**src/rtl/inst_buffer_if.sv**
```systemverilog
// Fetch/Dispatch-facing bundle of the instruction buffer.
// Packets are opaque PKT_W-bit words; slot 0 is always the oldest.
interface inst_buffer_if #(
  parameter int N     = 2,
  parameter int DEPTH = 16,
  parameter int PKT_W = 64
);
  localparam int SB_W     = $clog2(N + 1);
  localparam int CNT_BITS = $clog2(DEPTH + 1);

  // Push handshake: inst_valid may never exceed the inst_buffer_spots
  // advertised in the same cycle. Pop handshake: whatever dispatch_valid
  // shows is consumed at the next rising edge, with no separate ack.
  logic                       restore_valid;
  logic [SB_W-1:0]            inst_valid;
  logic [N-1:0][PKT_W-1:0]    inst_buffer_inputs;
  logic [SB_W-1:0]            inst_buffer_spots;
  logic [SB_W-1:0]            dispatch_spots;
  logic [N-1:0][PKT_W-1:0]    dispatch_packets;
  logic [SB_W-1:0]            dispatch_valid;
  logic [CNT_BITS-1:0]        count_out;

  modport master (
    output restore_valid, inst_valid, inst_buffer_inputs, dispatch_spots,
    input  inst_buffer_spots, dispatch_packets, dispatch_valid, count_out
  );

  modport slave (
    input  restore_valid, inst_valid, inst_buffer_inputs, dispatch_spots,
    output inst_buffer_spots, dispatch_packets, dispatch_valid, count_out
  );
endinterface

```
**src/rtl/inst_buffer.sv**
```systemverilog
// Circular FIFO between Fetch and Dispatch: up to N pushes and N show-ahead
// pops per cycle, flushed completely on a branch-stack restore.
module inst_buffer #(
  parameter int N     = 2,
  parameter int DEPTH = 16,
  parameter int PKT_W = 64
) (
  input logic          clock,
  input logic          reset,
  inst_buffer_if.slave bus
);
  localparam int SB_W     = $clog2(N + 1);
  localparam int CNT_BITS = $clog2(DEPTH + 1);
  localparam int PTR_W    = $clog2(DEPTH);
  localparam logic [CNT_BITS-1:0] N_C     = CNT_BITS'(N);
  localparam logic [CNT_BITS-1:0] DEPTH_C = CNT_BITS'(DEPTH);

  logic [PKT_W-1:0]    mem_q [DEPTH];
  logic [PTR_W-1:0]    head_q, head_d;
  logic [PTR_W-1:0]    tail_q, tail_d;
  logic [CNT_BITS-1:0] count_q, count_d;

  logic [CNT_BITS-1:0] free_c;
  logic [CNT_BITS-1:0] spots_c;
  logic [CNT_BITS-1:0] want_pop_c;
  logic [CNT_BITS-1:0] pop_c;
  logic [CNT_BITS-1:0] want_push_c;
  logic [CNT_BITS-1:0] push_c;

  // Credit to Fetch depends on registered occupancy only, so same-cycle pops
  // never loop back into the push decision.
  always_comb begin
    free_c  = DEPTH_C - count_q;
    spots_c = (free_c < N_C) ? free_c : N_C;
  end

  always_comb begin
    want_pop_c = CNT_BITS'(bus.dispatch_spots);
    if (want_pop_c > N_C) want_pop_c = N_C;
    pop_c = (count_q < want_pop_c) ? count_q : want_pop_c;
    if (bus.restore_valid) pop_c = '0;

    // An illegal over-push is clamped; the excess high slots are dropped.
    want_push_c = CNT_BITS'(bus.inst_valid);
    push_c      = (want_push_c < spots_c) ? want_push_c : spots_c;
    if (bus.restore_valid) push_c = '0;
  end

  always_comb begin
    bus.dispatch_packets = '0;
    for (int i = 0; i < N; i++) begin
      if (CNT_BITS'(i) < pop_c) begin
        bus.dispatch_packets[i] = mem_q[head_q + PTR_W'(i)];
      end
    end
  end

  assign bus.dispatch_valid    = SB_W'(pop_c);
  assign bus.inst_buffer_spots = SB_W'(spots_c);
  assign bus.count_out         = count_q;

  always_comb begin
    head_d  = head_q + PTR_W'(pop_c);
    tail_d  = tail_q + PTR_W'(push_c);
    count_d = count_q + push_c - pop_c;
    if (bus.restore_valid) begin
      head_d  = '0;
      tail_d  = '0;
      count_d = '0;
    end
  end

  always_ff @(posedge clock or negedge reset) begin
    if (!reset) begin
      head_q  <= '0;
      tail_q  <= '0;
      count_q <= '0;
    end else begin
      head_q  <= head_d;
      tail_q  <= tail_d;
      count_q <= count_d;
    end
  end

  // Storage carries no reset; occupancy alone decides what is visible.
  always_ff @(posedge clock) begin
    for (int i = 0; i < N; i++) begin
      if (CNT_BITS'(i) < push_c) begin
        mem_q[tail_q + PTR_W'(i)] <= bus.inst_buffer_inputs[i];
      end
    end
  end

  always @(posedge clock) begin
    if (reset) begin
      if (!bus.restore_valid) begin
        assert (CNT_BITS'(bus.inst_valid) <= spots_c);
      end
      assert (count_q <= DEPTH_C);
      assert ((count_q == DEPTH_C) ||
              (CNT_BITS'(PTR_W'(tail_q - head_q)) == count_q));
    end
  end
endmodule

```
**src/flat_wrapper.sv**
```systemverilog
// flat-port wrapper written by rule: the top's interface ports become plain ports
module inst_buffer_flat 
#(
  parameter int N     = 2,
  parameter int DEPTH = 16,
  parameter int PKT_W = 64
)
  (clock, reset, bus_restore_valid, bus_inst_valid, bus_inst_buffer_inputs, bus_dispatch_spots, bus_inst_buffer_spots, bus_dispatch_packets, bus_dispatch_valid, bus_count_out);
  inst_buffer_if #(.N(N), .DEPTH(DEPTH), .PKT_W(PKT_W)) bus_i ();
  input logic clock;
  input logic reset;
  input wire logic [$bits(bus_i.restore_valid)-1:0] bus_restore_valid;
  input wire logic [$bits(bus_i.inst_valid)-1:0] bus_inst_valid;
  input wire logic [$bits(bus_i.inst_buffer_inputs)-1:0] bus_inst_buffer_inputs;
  input wire logic [$bits(bus_i.dispatch_spots)-1:0] bus_dispatch_spots;
  output wire logic [$bits(bus_i.inst_buffer_spots)-1:0] bus_inst_buffer_spots;
  output wire logic [$bits(bus_i.dispatch_packets)-1:0] bus_dispatch_packets;
  output wire logic [$bits(bus_i.dispatch_valid)-1:0] bus_dispatch_valid;
  output wire logic [$bits(bus_i.count_out)-1:0] bus_count_out;
  assign bus_i.restore_valid = bus_restore_valid;
  assign bus_i.inst_valid = bus_inst_valid;
  assign bus_i.inst_buffer_inputs = bus_inst_buffer_inputs;
  assign bus_i.dispatch_spots = bus_dispatch_spots;
  assign bus_inst_buffer_spots = bus_i.inst_buffer_spots;
  assign bus_dispatch_packets = bus_i.dispatch_packets;
  assign bus_dispatch_valid = bus_i.dispatch_valid;
  assign bus_count_out = bus_i.count_out;
  inst_buffer #(.N(N), .DEPTH(DEPTH), .PKT_W(PKT_W)) u_core (.clock(clock), .reset(reset), .bus(bus_i));
endmodule
```
**config.mk**
```make
export PLATFORM = ihp-sg13g2
export DESIGN_NAME = inst_buffer_flat
export DESIGN_NICKNAME = d
export VERILOG_FILES = /design/src/rtl/inst_buffer_if.sv /design/src/rtl/inst_buffer.sv /design/src/flat_wrapper.sv
export SDC_FILE = /design/constraint.sdc
export NUM_CORES = 2
export LEC_CHECK = 0
export CELL_PAD_IN_SITES_DETAIL_PLACEMENT = 2
export CELL_PAD_IN_SITES_GLOBAL_PLACEMENT = 2
export CORE_MARGIN = 30
export CORE_UTILIZATION = 49
export CTS_BUF_LIST = sg13g2_buf_4
export DETAILED_ROUTE_END_ITERATION = 10
export DONT_BUFFER_PORTS = 1
export PLACE_DENSITY_LB_ADDON = 0.1
export SLEW_MARGIN = 0
export SYNTH_ARGS = -nofsm -noshare
export SYNTH_HDL_FRONTEND = slang
export SYNTH_SLANG_ARGS = --single-unit
```
**constraint.sdc**
```tcl
create_clock -name clock -period 2.1 [get_ports clock]
set_input_delay 0.105 -clock clock [delete_from_list [all_inputs] [get_ports clock]]
set_output_delay 0.105 -clock clock [all_outputs]
set_load 0.01 [all_outputs]
```
==> flow_summary.yaml <==
floorplanning:
  core-area_um2: 257200
  ios: 272
  die_h_um: 568.5
  floorplan.die_area_um2: 323200
  start_util: 0.4925
  taps: 0
  die_w_um: 568.5
  fp-row-count: 134
run:
  drv_cap: 0
finish:
  syn_to_final_growth_pct: 17.51
  antenna_cells: 0
  final_util: 0.5788
  final_nets: 7743
  nFillCells: 13995
  drive_gt1_frac: 0.1591
  multi_input_area_um2: 64800
  finalNonFillerCells: 7730
  final-seq-area_um2: 50810
grt:
  antenna_found_initial: 6
  grt_first_pass_wirelength_um: 491600
  grt_usage: 0.1351
  grt_overflow_total: 0
  grt_pass1_vias: 53904
  grt_max_degree: 28
drt:
  drt_iter0_markers: 3222
  wl_per_cell_um: 47.46
  vias: 52540
  ant_nets: 0
  drc: 0
  first_pass_iters: 5
  viasPerCell: 6.797
  drt_wl_total_um: 366900
run_status:
  status: "finished, violations left"
  violations: "fanout limit, setup timing"
clock_network:
  cts.sinks: 1037
  cts_inserted_buffers: 249
  h-tree-depth: 5
  clock_path_buffers: 4
  cts_tree: "done"
  path_clk_slew_ns: 0.05
  clk_latency_ns: 0.73
  cts_root_buf: "buf_4"
yosys:
  synth_largest_area_cell: "dfrbpq_1"
  yosys.cell_count.top_type: "mux2_1"
  synth_seq_cells: 1037
  ys_types: 38
  synth_top_area_frac: 0.4010
  ys_warn_count: 1
  syn_area_per_cell_um2: 22.72
  synth_area_um2: 126700
  synthTopCellsByArea: "dfrbpq_1 (40%), mux2_1 (23%), mux4_1 (17%)"
  yosys_most_used_dff: "dfrbpq_1"
  synth_cells: 5577
  seq_area_frac_synth: 0.4010
  synth_commonest_cells: "mux2_1 (1,611), dfrbpq_1 (1,037), mux4_1 (550)"
timing:
  hold_viol: 0
  rsz0062_at_grt: "true"
  setup_viol: 128
  tightest_slew_ns: 0.4174
  fin_skew_ns: 0.04294
  worst_slack_ns: -0.2839
  max_freq_mhz: 419.5
  period_needed_ns: 2.384
  fin_crit_sh: 1.135
  max_slew_margin: 0.8335
  drv_fanout: 1
  slew_violations: 0
pwr:
  ir_drop_mv: 9.822
  cellLeakagePower_nw: 7776
  p_per_area_nw_per_um2: 487.3
critical_path:
  crit_path_end_kind: "primary output"
  crit_type: "flip-flop to primary output"
  critPathRequiredTime_ns: 2.00
  startpoint_type: "flip-flop"
  worst_ep_arrival_time_ns: 2.28
  worstPathMaxFanout: 6
placed_design:
  dp_cells: 6749
  gp_congestion: 0.5033
  hpwl_um: 256300
  io_buffers: 0
hold_path:
  min_path_type: "input pin to flip-flop"
flip-flops by register name, indices dropped and copies added, names as in the netlist:
| signal | count |
|---|---|
| u_core.bus.count_out | 5 |
| u_core.head_q | 4 |
| u_core.tail_q | 4 |
| u_core.mem_q | 1024 |
placed cells by master, fill, tap and decap left out, drive strengths merged:
master,synthesis,layout
mux2,1611,1611
buf,780,1563
dfrbpq,1037,1037
tiehi,1,1024
mux4,550,550
nand2,450,450
a21oi,269,269
o21ai,240,240
nor2b,233,233
dlygate4sd3,0,231
inv,26,142
a22oi,141,141
nor2,93,93
and2,37,37
nand3,23,23
nor3,20,20
xnor2,17,17
a221oi,16,16
nand2b,12,12
nor4,5,5
and3,5,5
or4,2,2
a21o,2,2
or2,2,2
and4,2,2
nand4,1,1
nand3b,1,1
or3,1,1
where the power goes:
part           switching, mW  internal [mW]  total, mW
clock                   5.81           4.70       10.5
combinational           10.0           16.0       26.0
sequential              2.83           33.2       36.0
cell families (layout without fill, tap and decap cells):
| logic type | count (synthesis) | count (layout) | share of synthesized area |
|---|---|---|---|
| muxes | 2161 | 2161 | 0.3961 |
| other | 1 | 1024 | 0.00005729 |
| xor gates and xnor gates | 17 | 17 | 0.001948 |
| DFF | 1037 | 1037 | 0.4010 |
| buffers and inverters | 806 | 1936 | 0.09246 |
| AOI/OAI and AO/OA | 668 | 668 | 0.05099 |
| and+or+nand+nor | 887 | 887 | 0.05743 |
worst max-delay path, stage by stage, from the launching register on:
cell and delay, ns:
dfrbpq_2 0.24, buf_1 0.10, nand2_2 0.06, nor2_2 0.08
xnor2_1 0.20, buf_2 0.16, buf_16 0.10, buf_16 0.08
buf_16 0.08, buf_16 0.07, mux2_1 0.15, a22oi_1 0.13
nor2_2 0.09
per-stage QoR:
stage | setup slack (ns) | total power, mW | hold WS [ns] | instance area [µm²] | TNS [ns]
floorplan | 0.4364 | 52.53 | 0.2020 | 134100 | 0
global placement | 0.01332 | 57.22 | 0.1802 | 132000 | 0
detailed placement | -0.1446 | 57.84 | 0.1809 | 132000 | -2.181
CTS | -0.2880 | 70.87 | 0.01137 | 143700 | -24.92
global route | -0.5679 | 75.06 | -0.003838 | 148900 | -51.40
finish | -0.2839 | 72.55 | 0.1148 | 148900 | -19.18
layer usage:
metal	vias up	GRT usage	wire length, µm
Metal1	25151	-	-
Metal2	26224	0.3341	198000
Metal3	1161	0.2140	158200
Metal4	4	0.003920	10710
Metal5	-	0	21
repair_timing:
action	in CTS	in global routing
pin swaps	74	78
setup buffers	61	55
setup endpoints to repair	231	183
endpoints found under the hold margin	1050	84
gates resized for setup	699	208
hold buffers	139	92
worst paths after layout:
path	start	end	slack, ns	depth (start not counted)
max reg2reg	u_core.bus.count_out[1]	u_core.mem_q[3][6]	0.02	12
max	u_core.head_q[0]	bus_dispatch_packets[127]	-0.28	12
min reg2reg	u_core.mem_q[4][49]	u_core.mem_q[4][49]	0.31	2
max in group asynchronous	reset	u_core.bus.count_out[2]	1.61	2
min	bus_inst_buffer_inputs[88]	u_core.mem_q[8][24]	0.11	4
min in group asynchronous	reset	u_core.tail_q[1]	0.24	2
area by class of cell:
class                           instances  share of cell area
Inverter                               26            0.001085
Timing Repair Buffer                 1537              0.1427
Multi-Input combinational cell       3733              0.4352
Tie cell                             1024             0.04992
Sequential cell                      1037              0.3413
Clock inverter                        116            0.004704
Clock buffer                          257             0.02506
Note: power is estimated with default switching activity, not from simulation.
